File: src/rtl/virtual_pe_nway.sv
// Virtual PE: buffers one cast packet, waits PE_LAT cycles, then emits it (non-caster)
// or joins it with MERGE_N merge streams behind a stream-id header (caster). Optional watchdog: VPE_DEADLOCK_WD_EN.
module virtual_pe_nway #(
    parameter int DW             = 32,
    parameter int MERGE_N        = 2,
    parameter int FIFO_DEPTH     = 4,
    parameter int FIFO_DEPTH_LOG = 2,
    parameter int PKT_LEN        = 4,
    parameter int PE_LAT         = 2,
    parameter int IS_CASTER      = 0,
    parameter logic [9:0] STREAM_ID = 10'd0,
    parameter int WD_CYCLES      = 1024
) (
    input  logic                  clk,
    input  logic                  rstn,
    input  logic                  valid_i_cast,
    input  logic [DW-1:0]         data_i_cast,
    output logic                  ready_o_cast,
    output logic                  valid_o_cast,
    output logic [DW-1:0]         data_o_cast,
    input  logic                  ready_i_cast,
    input  logic [MERGE_N-1:0]    valid_i_merge,
    input  logic [MERGE_N*DW-1:0] data_i_merge,
    output logic [MERGE_N-1:0]    ready_o_merge,
    output logic                  valid_o_merge,
    output logic [DW-1:0]         data_o_merge,
    input  logic                  ready_i_merge,
    output logic                  stall_o
);
    localparam int CW = (PKT_LEN > 1) ? $clog2(PKT_LEN) : 1;
    localparam int LW = (PE_LAT > 1) ? $clog2(PE_LAT) : 1;
    localparam logic [FIFO_DEPTH_LOG:0] FULL_CNT = FIFO_DEPTH[FIFO_DEPTH_LOG:0];
    localparam logic [CW-1:0] LAST_CNT = CW'(PKT_LEN - 1);
    localparam logic [LW-1:0] LAST_LAT = LW'(PE_LAT - 1);

    typedef enum logic [1:0] {LOAD, WAIT, HEAD, EMIT} state_t;

    state_t                  state;
    state_t                  post_wait;
    logic [CW-1:0]           cnt;
    logic [LW-1:0]           wcnt;
    logic [DW-1:0]           fifo_mem [FIFO_DEPTH];
    logic [FIFO_DEPTH_LOG-1:0] wr_ptr, rd_ptr;
    logic [FIFO_DEPTH_LOG:0] count;
    logic [DW-1:0]           pkt_buf [PKT_LEN];
    logic                    full, empty, wr_en, pop;
    logic                    all_valid, head_acc, emit_acc;
    logic [DW-1:0]           merge_sum;

    assign full         = (count == FULL_CNT);
    assign empty        = (count == '0);
    assign ready_o_cast = ~full;
    assign wr_en        = valid_i_cast & ~full;
    assign pop          = (state == LOAD) & ~empty;
    assign all_valid    = &valid_i_merge;
    assign post_wait    = (IS_CASTER != 0) ? HEAD : EMIT;
    assign head_acc     = (state == HEAD) & ready_i_cast;
    assign emit_acc     = (state == EMIT) &
                          ((IS_CASTER != 0) ? (all_valid & ready_i_cast) : ready_i_merge);

    // Storage is not reset; reset only clears pointers and the packet counter.
    always_ff @(posedge clk) begin
        if (wr_en) fifo_mem[wr_ptr] <= data_i_cast;
        if (pop)   pkt_buf[cnt] <= fifo_mem[rd_ptr];
    end

    always_ff @(posedge clk) begin
        if (!rstn) begin
            wr_ptr <= '0;
            rd_ptr <= '0;
            count  <= '0;
        end else begin
            if (wr_en) wr_ptr <= wr_ptr + 1'b1;
            if (pop)   rd_ptr <= rd_ptr + 1'b1;
            case ({wr_en, pop})
                2'b10:   count <= count + 1'b1;
                2'b01:   count <= count - 1'b1;
                default: count <= count;
            endcase
        end
    end

    always_ff @(posedge clk) begin
        if (!rstn) begin
            state <= LOAD;
            cnt   <= '0;
            wcnt  <= '0;
        end else begin
            case (state)
                LOAD: if (pop) begin
                    if (cnt == LAST_CNT) begin
                        cnt   <= '0;
                        wcnt  <= '0;
                        state <= (PE_LAT == 0) ? post_wait : WAIT;
                    end else begin
                        cnt <= cnt + 1'b1;
                    end
                end
                WAIT: if (wcnt == LAST_LAT) begin
                    wcnt  <= '0;
                    state <= post_wait;
                end else begin
                    wcnt <= wcnt + 1'b1;
                end
                HEAD: if (ready_i_cast) state <= EMIT;
                EMIT: if (emit_acc) begin
                    if (cnt == LAST_CNT) begin
                        cnt   <= '0;
                        state <= LOAD;
                    end else begin
                        cnt <= cnt + 1'b1;
                    end
                end
                default: state <= LOAD;
            endcase
        end
    end

    always_comb begin
        merge_sum = pkt_buf[cnt];
        for (int n = 0; n < MERGE_N; n++) merge_sum = merge_sum + data_i_merge[n*DW +: DW];
    end

    always_comb begin
        valid_o_cast  = 1'b0;
        data_o_cast   = '0;
        valid_o_merge = 1'b0;
        data_o_merge  = '0;
        ready_o_merge = '0;
        if (IS_CASTER != 0) begin
            if (state == HEAD) begin
                valid_o_cast = 1'b1;
                data_o_cast  = DW'(STREAM_ID);
            end else if (state == EMIT) begin
                valid_o_cast  = all_valid;
                data_o_cast   = merge_sum;
                ready_o_merge = {MERGE_N{emit_acc}};
            end
        end else if (state == EMIT) begin
            valid_o_merge = 1'b1;
            data_o_merge  = pkt_buf[cnt];
        end
    end

`ifdef VPE_DEADLOCK_WD_EN
    localparam int WW = $clog2(WD_CYCLES + 1);
    localparam logic [WW-1:0] WD_T = WW'(WD_CYCLES);
    logic [WW-1:0] wd_cnt;
    logic          wd_inc, stall;

    // WAIT counts as a stall: nothing advances there either.
    assign wd_inc = ((state != LOAD) & ~(head_acc | emit_acc)) |
                    ((state == LOAD) & empty & (cnt != '0));

    always_ff @(posedge clk) begin
        if (!rstn) begin
            wd_cnt <= '0;
            stall  <= 1'b0;
        end else if (wd_inc) begin
            if (wd_cnt != WD_T)         wd_cnt <= wd_cnt + 1'b1;
            if (wd_cnt == WD_T - 1'b1)  stall  <= 1'b1;
        end else begin
            wd_cnt <= '0;
        end
    end
    assign stall_o = stall;
`else
    assign stall_o = 1'b0;
`endif
endmodule

File: config.mk
export PLATFORM = ihp-sg13g2
export DESIGN_NAME = virtual_pe_nway
export DESIGN_NICKNAME = d
export VERILOG_FILES = /design/src/rtl/virtual_pe_nway.sv
export SDC_FILE = /design/constraint.sdc
export NUM_CORES = 1
export LEC_CHECK = 0
export ABC_AREA = 1
export BUFFER_PORTS_ARGS = -buffer_cell sg13g2_buf_1
export CAP_MARGIN = 15
export CORE_MARGIN = 20
export CORE_UTILIZATION = 45
export CTS_CLUSTER_DIAMETER = 100
export DETAILED_ROUTE_END_ITERATION = 16
export PLACE_DENSITY = 0.69
export SLEW_MARGIN = 20
export SYNTH_ARGS = -nofsm -noshare
export SYNTH_HDL_FRONTEND = slang
export SYNTH_SLANG_ARGS = --single-unit
File: constraint.sdc
create_clock -name clk -period 1.1 [get_ports clk]
set_input_delay 0.11 -clock clk [delete_from_list [all_inputs] [get_ports clk]]
set_output_delay 0.11 -clock clk [all_outputs]
set_load 0.02 [all_outputs]
**Word level (Yosys, flattened, before mapping)**

Memory sizes are Yosys's and may differ from the RTL's. A register that Yosys moved wholly into a read port is not among the register bits.
Index checks and enable logic that the tools add are counted.

- Flip-flop bits (word level): 12
- RAM bits: 256
- Output and inout port bits: 70
- Memories: 2

- Add/subtract/negate cells: 6
- Equality and inequality tests: 13
- Muxes and demuxes: 26
- Bitwise operators: 5
- Reductions and logical operators: 8

Memories:

| memory | depth | width | read ports | clocked after Yosys merged registers in | write ports | line | source |
|---|---|---|---|---|---|---|---|
| fifo_mem | 4 | 32 | 1 | 1 | 1 | 42 | `logic [DW-1:0] fifo_mem [FIFO_DEPTH];` |
| pkt_buf | 4 | 32 | 1 | 1 | 1 | 45 | `logic [DW-1:0] pkt_buf [PKT_LEN];` |

Operators with widths:

| kind | count |
|---|---|
| two-way mux 32 bit | 1 |
| two-way mux 2 bit | 13 |
| equality test 2 bit (second input constant) | 4 |
| two-way mux 1 bit | 8 |
| != test 2 bit (second input constant) | 4 |
| one-hot mux 2 bit (4 select lines) | 1 |
| adder 2 x 1 -> 2 bit (second input constant) | 3 |
| one-hot mux 3 bit (2 select lines) | 1 |
| AND reduction 3 bit | 2 |
| AND reduction 6 bit | 1 |
| nonzero test 2 bit | 3 |
| equality test 2 x 1 -> 1 bit (second input constant) | 2 |
| != test 2 x 1 -> 1 bit (second input constant) | 2 |
| one-hot mux 2 bit (2 select lines) | 1 |
| adder 3 x 1 -> 3 bit (second input constant) | 1 |
| bitwise AND 1 bit | 3 |
| equality test 3 bit (second input constant) | 1 |
| logical NOT 3 bit | 1 |
| subtractor 3 x 1 -> 3 bit (second input constant) | 1 |
| logical NOT 2 bit | 1 |
| NOT 1 bit | 2 |
| one-hot mux 1 bit (2 select lines) | 1 |
| adder 1 bit (second input constant) | 1 |

**Logic depth before layout (Yosys ltp)**

Gate-level depths: netlist of the first run.

- Word-level depth: 7
- Mapped depth: 9

**Worst setup path after synthesis of the first run**

OpenSTA, ideal clock, no wires.

- Path type: register -> register
- Start point: register state[0]
- End point: memory pkt_buf[3][10]
- Library setup time: 122 ps
- Arrival: 921 ps
- Required time: 978 ps
- Slack: 57 ps
- Stages on the path, launching flop included: 8
- Clock period less this slack: 1,043 ps
- Path through: dfrbpq_1 -> buf_16 -> nor2_2 -> nand2_2 -> buf_8 -> nor2_2 -> buf_8 -> mux2_1

- Word-level cells in the longest chain between the ends: 4

RTL lines:

| what | line | source |
|---|---|---|
| from (decl) | 38 | `state_t state;` |
| from (signal assigned) | 94 | `state <= (PE_LAT == 0) ? post_wait : WAIT;` |
| from (signal assigned) | 101 | `state <= post_wait;` |
| logical NOT 2 bit | 54 | `assign pop = (state == LOAD) & ~empty;` |
| bitwise AND 1 bit | 54 |  |
| two-way mux 1 bit | 64 | `if (pop) pkt_buf[cnt] <= fifo_mem[rd_ptr];` |
| two-way mux 1 bit (implied by the code) | 64 |  |
| to (decl) | 45 |  |

No other way between the ends.

==> results of run 1 <==
==> metal layers <==
metal / GRT usage, % / part of all wire (%)
Metal5: 0 / 0.024
Metal2: 19.7 / 56
Metal3: 12.6 / 41
Metal4: 0 / 3.0
==> registers in the layout, indices dropped and copies added (netlist names), named ones only <==
name      flops
cnt           2
count         3
fifo_mem    128
pkt_buf     128
rd_ptr        2
state         2
wcnt          1
wr_ptr        2
==> through the flow <==
step           instances  TNS (ns)
2_1_floorplan       1745         0
3_3_place_gp        1892    -0.113
3_5_place_dp        1892    -0.320
4_1_cts             1961     -4.49
5_1_grt             1998    -20.11
6_report            1998     -6.62
==> kinds of logic (layout without fill, tap and decap cells) <==
logic type      Yosys count  in the layout
compound gates          493            493
xor+xnor                  2              2
buf+inv                 285            538
flops                   272            272
mux                      32             32
other cells               2            308
simple gates            353            353
==> cell usage in the layout, fill, tap and decap left out <==
master / count
nand3b_1: 1
nor2_1: 8
tielo: 36
a21oi_1: 124
buf_2: 68
dfrbpq_1: 265
nor3_2: 3
tiehi: 272
nor2_2: 6
buf_16: 85
mux2_1: 30
and2_1: 1
xor2_1: 2
dlygate4sd3_1: 1
inv_2: 1
nand3_1: 10
mux2_2: 2
inv_8: 1
a22oi_1: 33
o21ai_1: 290
nor3_1: 4
a21oi_2: 46
nand2_1: 207
nand2b_1: 2
dfrbpq_2: 7
buf_1: 87
buf_4: 24
nor2b_1: 4
buf_8: 127
inv_4: 3
nand2_2: 107
inv_1: 141
==> report_power, final <==
group	switching, W	total, W	internal (W)
clock	0.00299	0.00886	0.00586
sequential	0.00117	0.0195	0.0183
combinational	0.00712	0.0145	0.00736
==> critical path: cells and delay by family (launching register included) <==
kind                   cells  cell delay (ns)
AOI/OAI and AO/OA          3             0.28
DFF                        1             0.20
buffers and inverters      4             0.41
==> worst max-delay path by stage <==
| stage | cells after the start | start | slack [ns] | endpoint |
|---|---|---|---|---|
| after floorplan | 7 | state[0]$_SDFFE_PN0P_ | 0.06 | pkt_buf[3][10]$_DFFE_PP_ |
| after global placement | 8 | valid_i_cast | -0.02 | fifo_mem[2][9]$_DFFE_PP_ |
| after detailed placement | 8 | valid_i_cast | -0.03 | fifo_mem[2][9]$_DFFE_PP_ |
| after CTS | 6 | flop | -0.16 | data_o_merge[5] |
| after global routing | 7 | flop | -0.29 | data_o_merge[9] |
| final | 7 | flop | -0.21 | data_o_merge[9] |
==> final cells by class <==
type                    instances  area share, %
multi-input cells             880           25.3
repair buffers                343           19.3
tie cells                     308           6.71
flip-flops and latches        272           40.1
clock buffers                  49           6.09
inverters                     146           2.48
==> timing repair <==
action / CTS / global route
gates cloned: 0 / 0
setup endpoints to repair: 77 / 257
hold endpoints to repair: 3 / 0
pin swaps: 34 / 62
hold buffers: 1 / 0
resized for setup: 178 / 306
setup buffers: 19 / 42
==> run_results.csv, run 1 <==
group,metric,value,unit
global_route,grt_pass1_wl,69700,µm
global_route,groute.usage.overall,7.89,%
worst_setup_path,rr_worst_depth,10,
logic_synthesis,yosysUniqueCellTypes,29,
floorplanning,ios,173,
logic_synthesis,synth_area,23800,µm²
route,dr.pass1.iters,5,
worst_setup_path,cp.arrival,1.20,ns
cts,cts_tree,"done",
sta,min_period_over_period,119,%
finish,fin_util,64.0,%
worst_setup_path,endpoint_kind,"output pin",
floorplanning,tapCellCount,0,
finish,nNetsFinal,2097,
logic_synthesis,ys_warn_count,1,
route,wl_metal4,1470,µm
logic_synthesis,synthSimpleGateAreaFrac,11.2,%
sta,worstMarginPinSlew,0.257,ns
floorplanning,dieArea,72800,µm²
global_route,grt-ovfl-total,0,
finish,drive_above_1_share,24.0,%
worst_setup_path,cpMaxStageDelayCell,"dfrbpq_2",
logic_synthesis,avgSynthCellArea,16.5,µm²
logic_synthesis,yosysTopAreaCellShare,56.1,%
logic_synthesis,seq_area_frac_synth,56.1,%
flow_run,drv_cap,0,
min_path,holdPathStages,3,
placement,gp_congestion,0.490,
min_path,hold_end,"fifo_mem[2][9]$_DFFE_PP_",
placement,port_buffers,70,
cts,numCtsBuffers,43,
sta,slew_headroom,89.8,%
sta,hold_viol_final,0,
logic_synthesis,synth_xor_area_share,0.122,%
worst_setup_path,worstPathRequired,0.99,ns
pwr,total_power,0.0428,W
logic_synthesis,yosys-top-cells-area,"dfrbpq_1, o21ai_1, nand2_1",
floorplanning,start_util,45.7,%
route,dr_wl_metal3,20300,µm
worst_setup_path,r2r_start,"state[0]$_SDFFE_PN0P_",
worst_setup_path,cp_max_fo,8,
worst_setup_path,reg2reg_to,"pkt_buf[2][19]$_DFFE_PP_",
sta,setup_slack,-0.207,ns
cts,insertion_delay,0.30,ns
finish,final_area,33300,µm²
pwr,max-vdd-ir-drop,18900,µV
route,wirelength,49200,µm
min_path,min_from,"data_i_cast[9]",
finish,multiInputGateArea,8440,µm²
route,routedWlPerCell,24.6,µm
outcome,violations,"setup timing",
logic_synthesis,yosys.cell_count.top_type,"nand2_1",
logic_synthesis,ys_ff_latch,272,
route,ant_nets,0,
sta,rsz0062_at_grt,"true",
placement,placed_area,27500,µm²
finish,fill_cells,2423,
outcome,outcome,"complete, but fails checks",
logic_synthesis,synth_comb_area_leader,"compound AO/OA/AOI/OAI gates",
logic_synthesis,ys_top_cells_by_count,"nand2_1, o21ai_1, dfrbpq_1",
cts,path_clk_slew,0.03,ns
worst_setup_path,worstPathCellList,"buf_8 > buf_16 > buf_16 > a21oi_2 > o21ai_1 > a21oi_1 > buf_2",
floorplanning,die_width,270,µm
sta,finClkSkew,0.00867,ns
logic_synthesis,synth_area_leader_cell,"dfrbpq_1",
route,dr_total_vias,11000,
worst_setup_path,cpMostUsedCell,"buf_16",
placement,dp_hpwl,32800,µm
worst_setup_path,rrSetupSlack,-0.12,ns
worst_setup_path,cp-start-kind,"flop",
floorplanning,fp.dieH,270,µm
finish,antennaDiodeCount,0,
logic_synthesis,synthFlopType,"dfrbpq_1",
cts,numClockSinks,272,
finish,seq_area,13300,µm²
sta,setup_violations,111,
sta,drv_fanout,0,
global_route,antenna_found_initial,0,
sta,hold_slack,0.0412,ns
sta,fmax,765,MHz
route,via_per_inst,5.49,
route,route.detailed.drc,0,
placement,dp_slack,-0.0349,ns
sta,final-max-slew-violation-count,0,
logic_synthesis,syn_inst,1439,
route,drt_iter0_markers,534,
route,route.layer.metal2.wl,27400,µm
min_path,hold_class,"input pin to flop",
finish,syn_to_final_growth,40.1,%
worst_setup_path,slowest_delay,0.20,ns
worst_setup_path,path_class,"flop to output pin",
cts,cts_root_buf,"buf_8",
sta,period_needed,1.31,ns
pwr,p_leak,1490,nW
pwr,power.density,1290,nW/µm²
floorplanning,core,52000,µm²
global_route,grt_pass1_vias,11000,
floorplanning,rows,60,
logic_synthesis,synth_compound_area_share,19.1,%
global_route,grt_max_degree,9,
cts,htreeDepth,3,
cts,cts_buffer_depth,3,
logic_synthesis,synthMuxAreaShare,2.46,%
Power figures use the tool's default switching activity.
==> run 2, diff against run 1 <==
==> constraint.sdc (replaced) <==
create_clock -name clk -period 1.1 [get_ports clk]
set_input_delay 0.22 -clock clk [delete_from_list [all_inputs] [get_ports clk]]
set_output_delay 0.22 -clock clk [all_outputs]
set_load 0.02 [all_outputs]
==> run 2 against run 1 <==
  * Via count down 2.1%
  * Non-clock buffer count up 4
  * Sequential share of layout area up 0.56 points
  * Clock skew up 0.0026 ns
  * Sequential power about the same
  * Count of clock-buffer cells in the layout unchanged
  * Hold slack better by 0.087 ns
  * Combinational power down 5%
  * First-iteration DRC count down 18%
  * The run still ends with setup timing unresolved
  * Global-route usage down 0.079 points
  * Critical path type unchanged
  * Cell count up 0.20%
==> run_results.csv, run 2 (synthesized netlist as in run 1, its figures left out) <==
group,metric,value,unit
placement,dp_hpwl,33400,µm
worst_setup_path,cp_max_fo,8,
worst_setup_path,cp.arrival,1.15,ns
cts,path_clk_slew,0.03,ns
placement,port_buffers,70,
route,wirelength,46200,µm
cts,cts_buffer_depth,3,
sta,tns,-6.95,ns
outcome,violations,"setup timing",
min_path,hold_class,"input pin to flop",
global_route,grt_pass1_wl,68800,µm
floorplanning,die_width,270,µm
pwr,power.density,1280,nW/µm²
floorplanning,fp.dieH,270,µm
sta,rsz0062_at_grt,"true",
floorplanning,dieArea,72800,µm²
finish,antennaDiodeCount,0,
floorplanning,start_util,45.7,%
finish,final_common_cell,"o21ai_1",
finish,largestRegisters,"fifo_mem x128, pkt_buf x128, count x3",
cts,numClockSinks,272,
sta,finClkSkew,0.0113,ns
sta,hold_viol_final,0,
floorplanning,ios,173,
global_route,groute.usage.overall,7.81,%
outcome,outcome,"complete, but fails checks",
route,routedWlPerCell,23.1,µm
finish,syn_to_final_growth,38.2,%
sta,setup_slack,-0.275,ns
sta,fmax,727,MHz
finish,mostFrequentLayoutCells,"o21ai_1, tiehi, dfrbpq_1, nand2_1, inv_1",
sta,slew_headroom,91.9,%
sta,hold_slack,0.128,ns
route,route.detailed.drc,0,
sta,period_needed,1.37,ns
sta,final-max-slew-violation-count,0,
cts,cts_hold_buf,0,
cts,cts_tree,"done",
global_route,antenna_found_initial,0,
floorplanning,tapCellCount,0,
worst_setup_path,cp-start-kind,"flop",
placement,gp_congestion,0.494,
finish,nNetsFinal,2101,
floorplanning,rows,60,
route,dr_total_vias,10700,
pwr,max-vdd-ir-drop,24700,µV
worst_setup_path,path_class,"flop to output pin",
global_route,grt-ovfl-total,0,
sta,worstMarginPinSlew,0.204,ns
finish,multiInputGateArea,8390,µm²
cts,htreeDepth,3,
route,dr.pass1.iters,4,
finish,fin_util,63.1,%
global_route,grt_max_degree,9,
sta,setup_violations,34,
worst_setup_path,endpoint_kind,"output pin",
cts,insertion_delay,0.31,ns
global_route,grt_pass1_vias,10800,
floorplanning,core,52000,µm²
finish,drive_above_1_share,23.0,%
flow_run,drv_cap,0,
route,ant_nets,0,
cts,numCtsBuffers,43,
finish,seq_area,13300,µm²
finish,fill_cells,2446,
pwr,p_leak,1500,nW
sta,min_period_over_period,125,%
cts,cts_root_buf,"buf_8",
route,drt_iter0_markers,439,
route,via_per_inst,5.37,
sta,drv_fanout,0,
worst_setup_path,worstPathRequired,0.88,ns
run 2: worst paths after layout:
kind	start	end	slack, ns	cells after the start
worst min register to register	fifo_mem[3][12]$_DFFE_PP_	fifo_mem[3][12]$_DFFE_PP_	0.29	2
worst min-delay path	rstn	state[1]$_SDFFE_PN0P_	0.13	3
worst max register to register	count[0]$_SDFFE_PN0P_	pkt_buf[0][4]$_DFFE_PP_	-0.02	10
worst max-delay path	flop	data_o_merge[22]	-0.27	7
run 2: where the power goes:
part | internal (W) | switching (W)
sequential | 0.0183 | 0.00113
combinational | 0.00712 | 0.00671
clock | 0.00586 | 0.00293
total | 0.0313 | 0.0108
run 2: final cells by class:
| class | count | area share, % |
|---|---|---|
| multi-input cells | 880 | 25.5 |
| flip-flops and latches | 272 | 40.6 |
| inverters | 146 | 2.55 |
| clock buffers | 49 | 6.17 |
| tie cells | 308 | 6.80 |
| repair buffers | 347 | 18.3 |
run 2: metrics by stage:
stage,total power [W],instance area [µm²],instances,setup WS (ns)
after floorplan,0.0256,26000,1745,0.0572
after global placement,0.0291,27500,1902,-0.0465
after detailed placement,0.0296,27500,1902,-0.0955
after CTS,0.0391,30300,1958,-0.254
after global routing,0.0440,32800,2002,-0.351
final,0.0421,32800,2002,-0.275
run 2: routing by layer:
layer | up-vias | GRT usage (%) | wire, µm
Metal1 | 5751 | - | -
Metal2 | 4803 | 19.6 | 25600
Metal3 | 187 | 12.4 | 19500
Metal4 | 0 | 0 | 1060
Metal5 | - | 0 | 0
run 2: critical path, stage by stage (launching register included):
cell      delay [ns]
dfrbpq_2        0.20
buf_8           0.10
buf_2           0.08
buf_8           0.08
a21oi_2         0.07
o21ai_1         0.08
a21oi_2         0.13
buf_8           0.11
run 2: timing repair:
| item | 4_1_cts | 5_1_grt |
|---|---|---|
| gates resized for setup | 133 | 290 |
| setup buffers | 7 | 45 |
| pin swaps | 24 | 59 |
| setup endpoints to repair | 84 | 237 |
==> run 3, diff against run 2 <==
Settings changed: CORE_UTILIZATION 45 to 35, PLACE_DENSITY 0.69 to default.
==> run 3 against run 2 <==
  * The flow still finishes with violations (setup timing)
  * Clock power barely moved
  * Register-to-register slack got worse by 0.06 ns
  * Sequential share of layout area fell by 0.67 points
  * Largest power group unchanged
  * Wire length fell by 1.2%
  * Critical path type unchanged
==> run_results.csv, run 3 (synthesized netlist as in run 1, its figures left out) <==
group,metric,value,unit
outcome,outcome,"complete, but fails checks",
outcome,violations,"setup timing",
sta,slew_headroom,87.6,%
pwr,max-vdd-ir-drop,13900,µV
sta,tns,-9.22,ns
route,dr_total_vias,10500,
sta,final-max-slew-violation-count,0,
cts,htreeDepth,3,
worst_setup_path,cp_max_fo,8,
cts,numCtsBuffers,43,
sta,min_period_over_period,124,%
route,ant_nets,0,
sta,finClkSkew,0.0105,ns
finish,largestRegisters,"fifo_mem x128, pkt_buf x128, count x3",
finish,antennaDiodeCount,0,
route,dr.pass1.iters,4,
worst_setup_path,path_buf_inv,4,
floorplanning,tapCellCount,0,
sta,setup_slack,-0.269,ns
global_route,grt_pass1_vias,10900,
pwr,p_leak,2390,nW
finish,mostFrequentLayoutCells,"o21ai_1, tiehi, dfrbpq_1, nand2_1, inv_1",
placement,placed_area,27700,µm²
pwr,power.density,1270,nW/µm²
sta,hold_slack,0.122,ns
min_path,hold_class,"input pin to flop",
worst_setup_path,rrSetupSlack,-0.08,ns
sta,drv_fanout,0,
cts,numClockSinks,272,
finish,syn_to_final_growth,40.6,%
global_route,grt-ovfl-total,0,
cts,cts_root_buf,"buf_8",
worst_setup_path,endpoint_kind,"output pin",
worst_setup_path,critPathTopFamily,"buffers and inverters",
floorplanning,core,66900,µm²
floorplanning,fp.dieH,301,µm
worst_setup_path,path_class,"flop to output pin",
cts,insertion_delay,0.31,ns
floorplanning,rows,68,
global_route,grt_max_degree,9,
worst_setup_path,cpMostUsedCell,"buf_8",
worst_setup_path,cp-start-kind,"flop",
pwr,sw_frac_of_total,25.3,%
worst_setup_path,worstPathCellList,"inv_4 > buf_8 > buf_8 > o21ai_1 > a21oi_1 > buf_2",
global_route,grt_pass1_wl,69400,µm
floorplanning,die_width,301,µm
flow_run,drv_cap,0,
floorplanning,ios,173,
cts,cts_tree,"done",
global_route,antenna_found_initial,0,
cts,path_clk_slew,0.03,ns
sta,rsz0062_at_grt,"true",
placement,dp_hpwl,34100,µm
worst_setup_path,reg2reg_to,"pkt_buf[0][24]$_DFFE_PP_",
pwr,p_comb_share,33.7,%
min_path,holdPathStages,3,
floorplanning,start_util,35.5,%
pwr,clockPowerShare,20.7,%
route,drt_iter0_markers,360,
pwr,p_int,0.0318,W
route,via_per_inst,5.26,
worst_setup_path,slowest_delay,0.21,ns
finish,final_common_cell,"o21ai_1",
finish,drive_above_1_share,23.4,%
floorplanning,dieArea,90300,µm²
placement,port_buffers,70,
sta,fmax,731,MHz
worst_setup_path,r2r_start,"count[0]$_SDFFE_PN0P_",
placement,gp_congestion,0.474,
pwr,total_power,0.0425,W
worst_setup_path,cp.arrival,1.15,ns
sta,setup_violations,114,
route,routedWlPerCell,22.9,µm
finish,final_area,33400,µm²
finish,nNetsFinal,2092,
worst_setup_path,cpMaxStageDelayCell,"dfrbpq_2",
sta,worstMarginPinSlew,0.310,ns
sta,period_needed,1.37,ns
pwr,power.share.sequential,45.6,%
min_path,min_from,"rstn",
route,wirelength,45700,µm
global_route,groute.usage.overall,6.35,%
min_path,hold_end,"state[0]$_SDFFE_PN0P_",
worst_setup_path,worstPathRequired,0.88,ns
sta,hold_viol_final,0,
route,route.detailed.drc,0,
cts,cts_buffer_depth,3,
worst_setup_path,rr_worst_depth,11,
pwr,p_sw,0.0108,W
## run 3: layout make-up
type                            count  area [µm²]
Fill cell                        3685       33500
Tie cell                          308        2240
Timing Repair Buffer              338        6550
Inverter                          146         835
Sequential cell                   272       13300
Multi-Input combinational cell    880        8410
Clock buffer                       49        2030
## run 3: how the worst max path moves through the flow
stage	from	end	depth (start not counted)
2_1_floorplan	state[0]$_SDFFE_PN0P_	pkt_buf[3][10]$_DFFE_PP_	7
3_3_place_gp	valid_i_cast	fifo_mem[0][6]$_DFFE_PP_	7
3_5_place_dp	valid_i_cast	fifo_mem[0][6]$_DFFE_PP_	7
4_1_cts	flop	data_o_merge[8]	7
5_1_grt	flop	data_o_merge[31]	6
6_report	flop	data_o_merge[5]	6
## run 3: timing repair
action	in CTS	in global routing
hold buffers	0	0
setup buffers	16	28
resized for setup	148	285
pin swaps	35	77
setup endpoints to repair	90	262
## run 3: routing by layer
metal | vias up | wire (µm) | part of all wire, % | track usage, %
Metal3 | 102 | 19800 | 43 | 10.3
Metal1 | 5744 | - | - | -
Metal5 | - | 0 | 0 | 0
Metal2 | 4633 | 25400 | 56 | 15.6
Metal4 | 0 | 396 | 0.87 | 0
## run 3: stage by stage
stage | util (%) | setup WS (ns) | cells
finish | 50.0 | -0.269 | 1993
global route | 50.0 | -0.343 | 1993
CTS | 46.1 | -0.278 | 1968
detailed placement | 41.5 | -0.101 | 1904
global placement | 41.5 | -0.0337 | 1904
floorplan | - | 0.0572 | 1745
## run 3: power groups by stage
stage	combinational [W]	sequential, W	clock, W
2_1_floorplan	0.00650	0.0191	0
3_3_place_gp	0.0101	0.0193	0
3_5_place_dp	0.0104	0.0194	0
4_1_cts	0.0113	0.0194	0.00890
5_1_grt	0.0156	0.0196	0.00925
6_report	0.0143	0.0194	0.00881
## run 3: worst register-to-register path, delay by kind of cell (launching register included)
family | cells | stage delay (ns)
flops | 1 | 0.19
compound gates | 1 | 0.05
simple gates | 5 | 0.33
buf+inv | 5 | 0.47
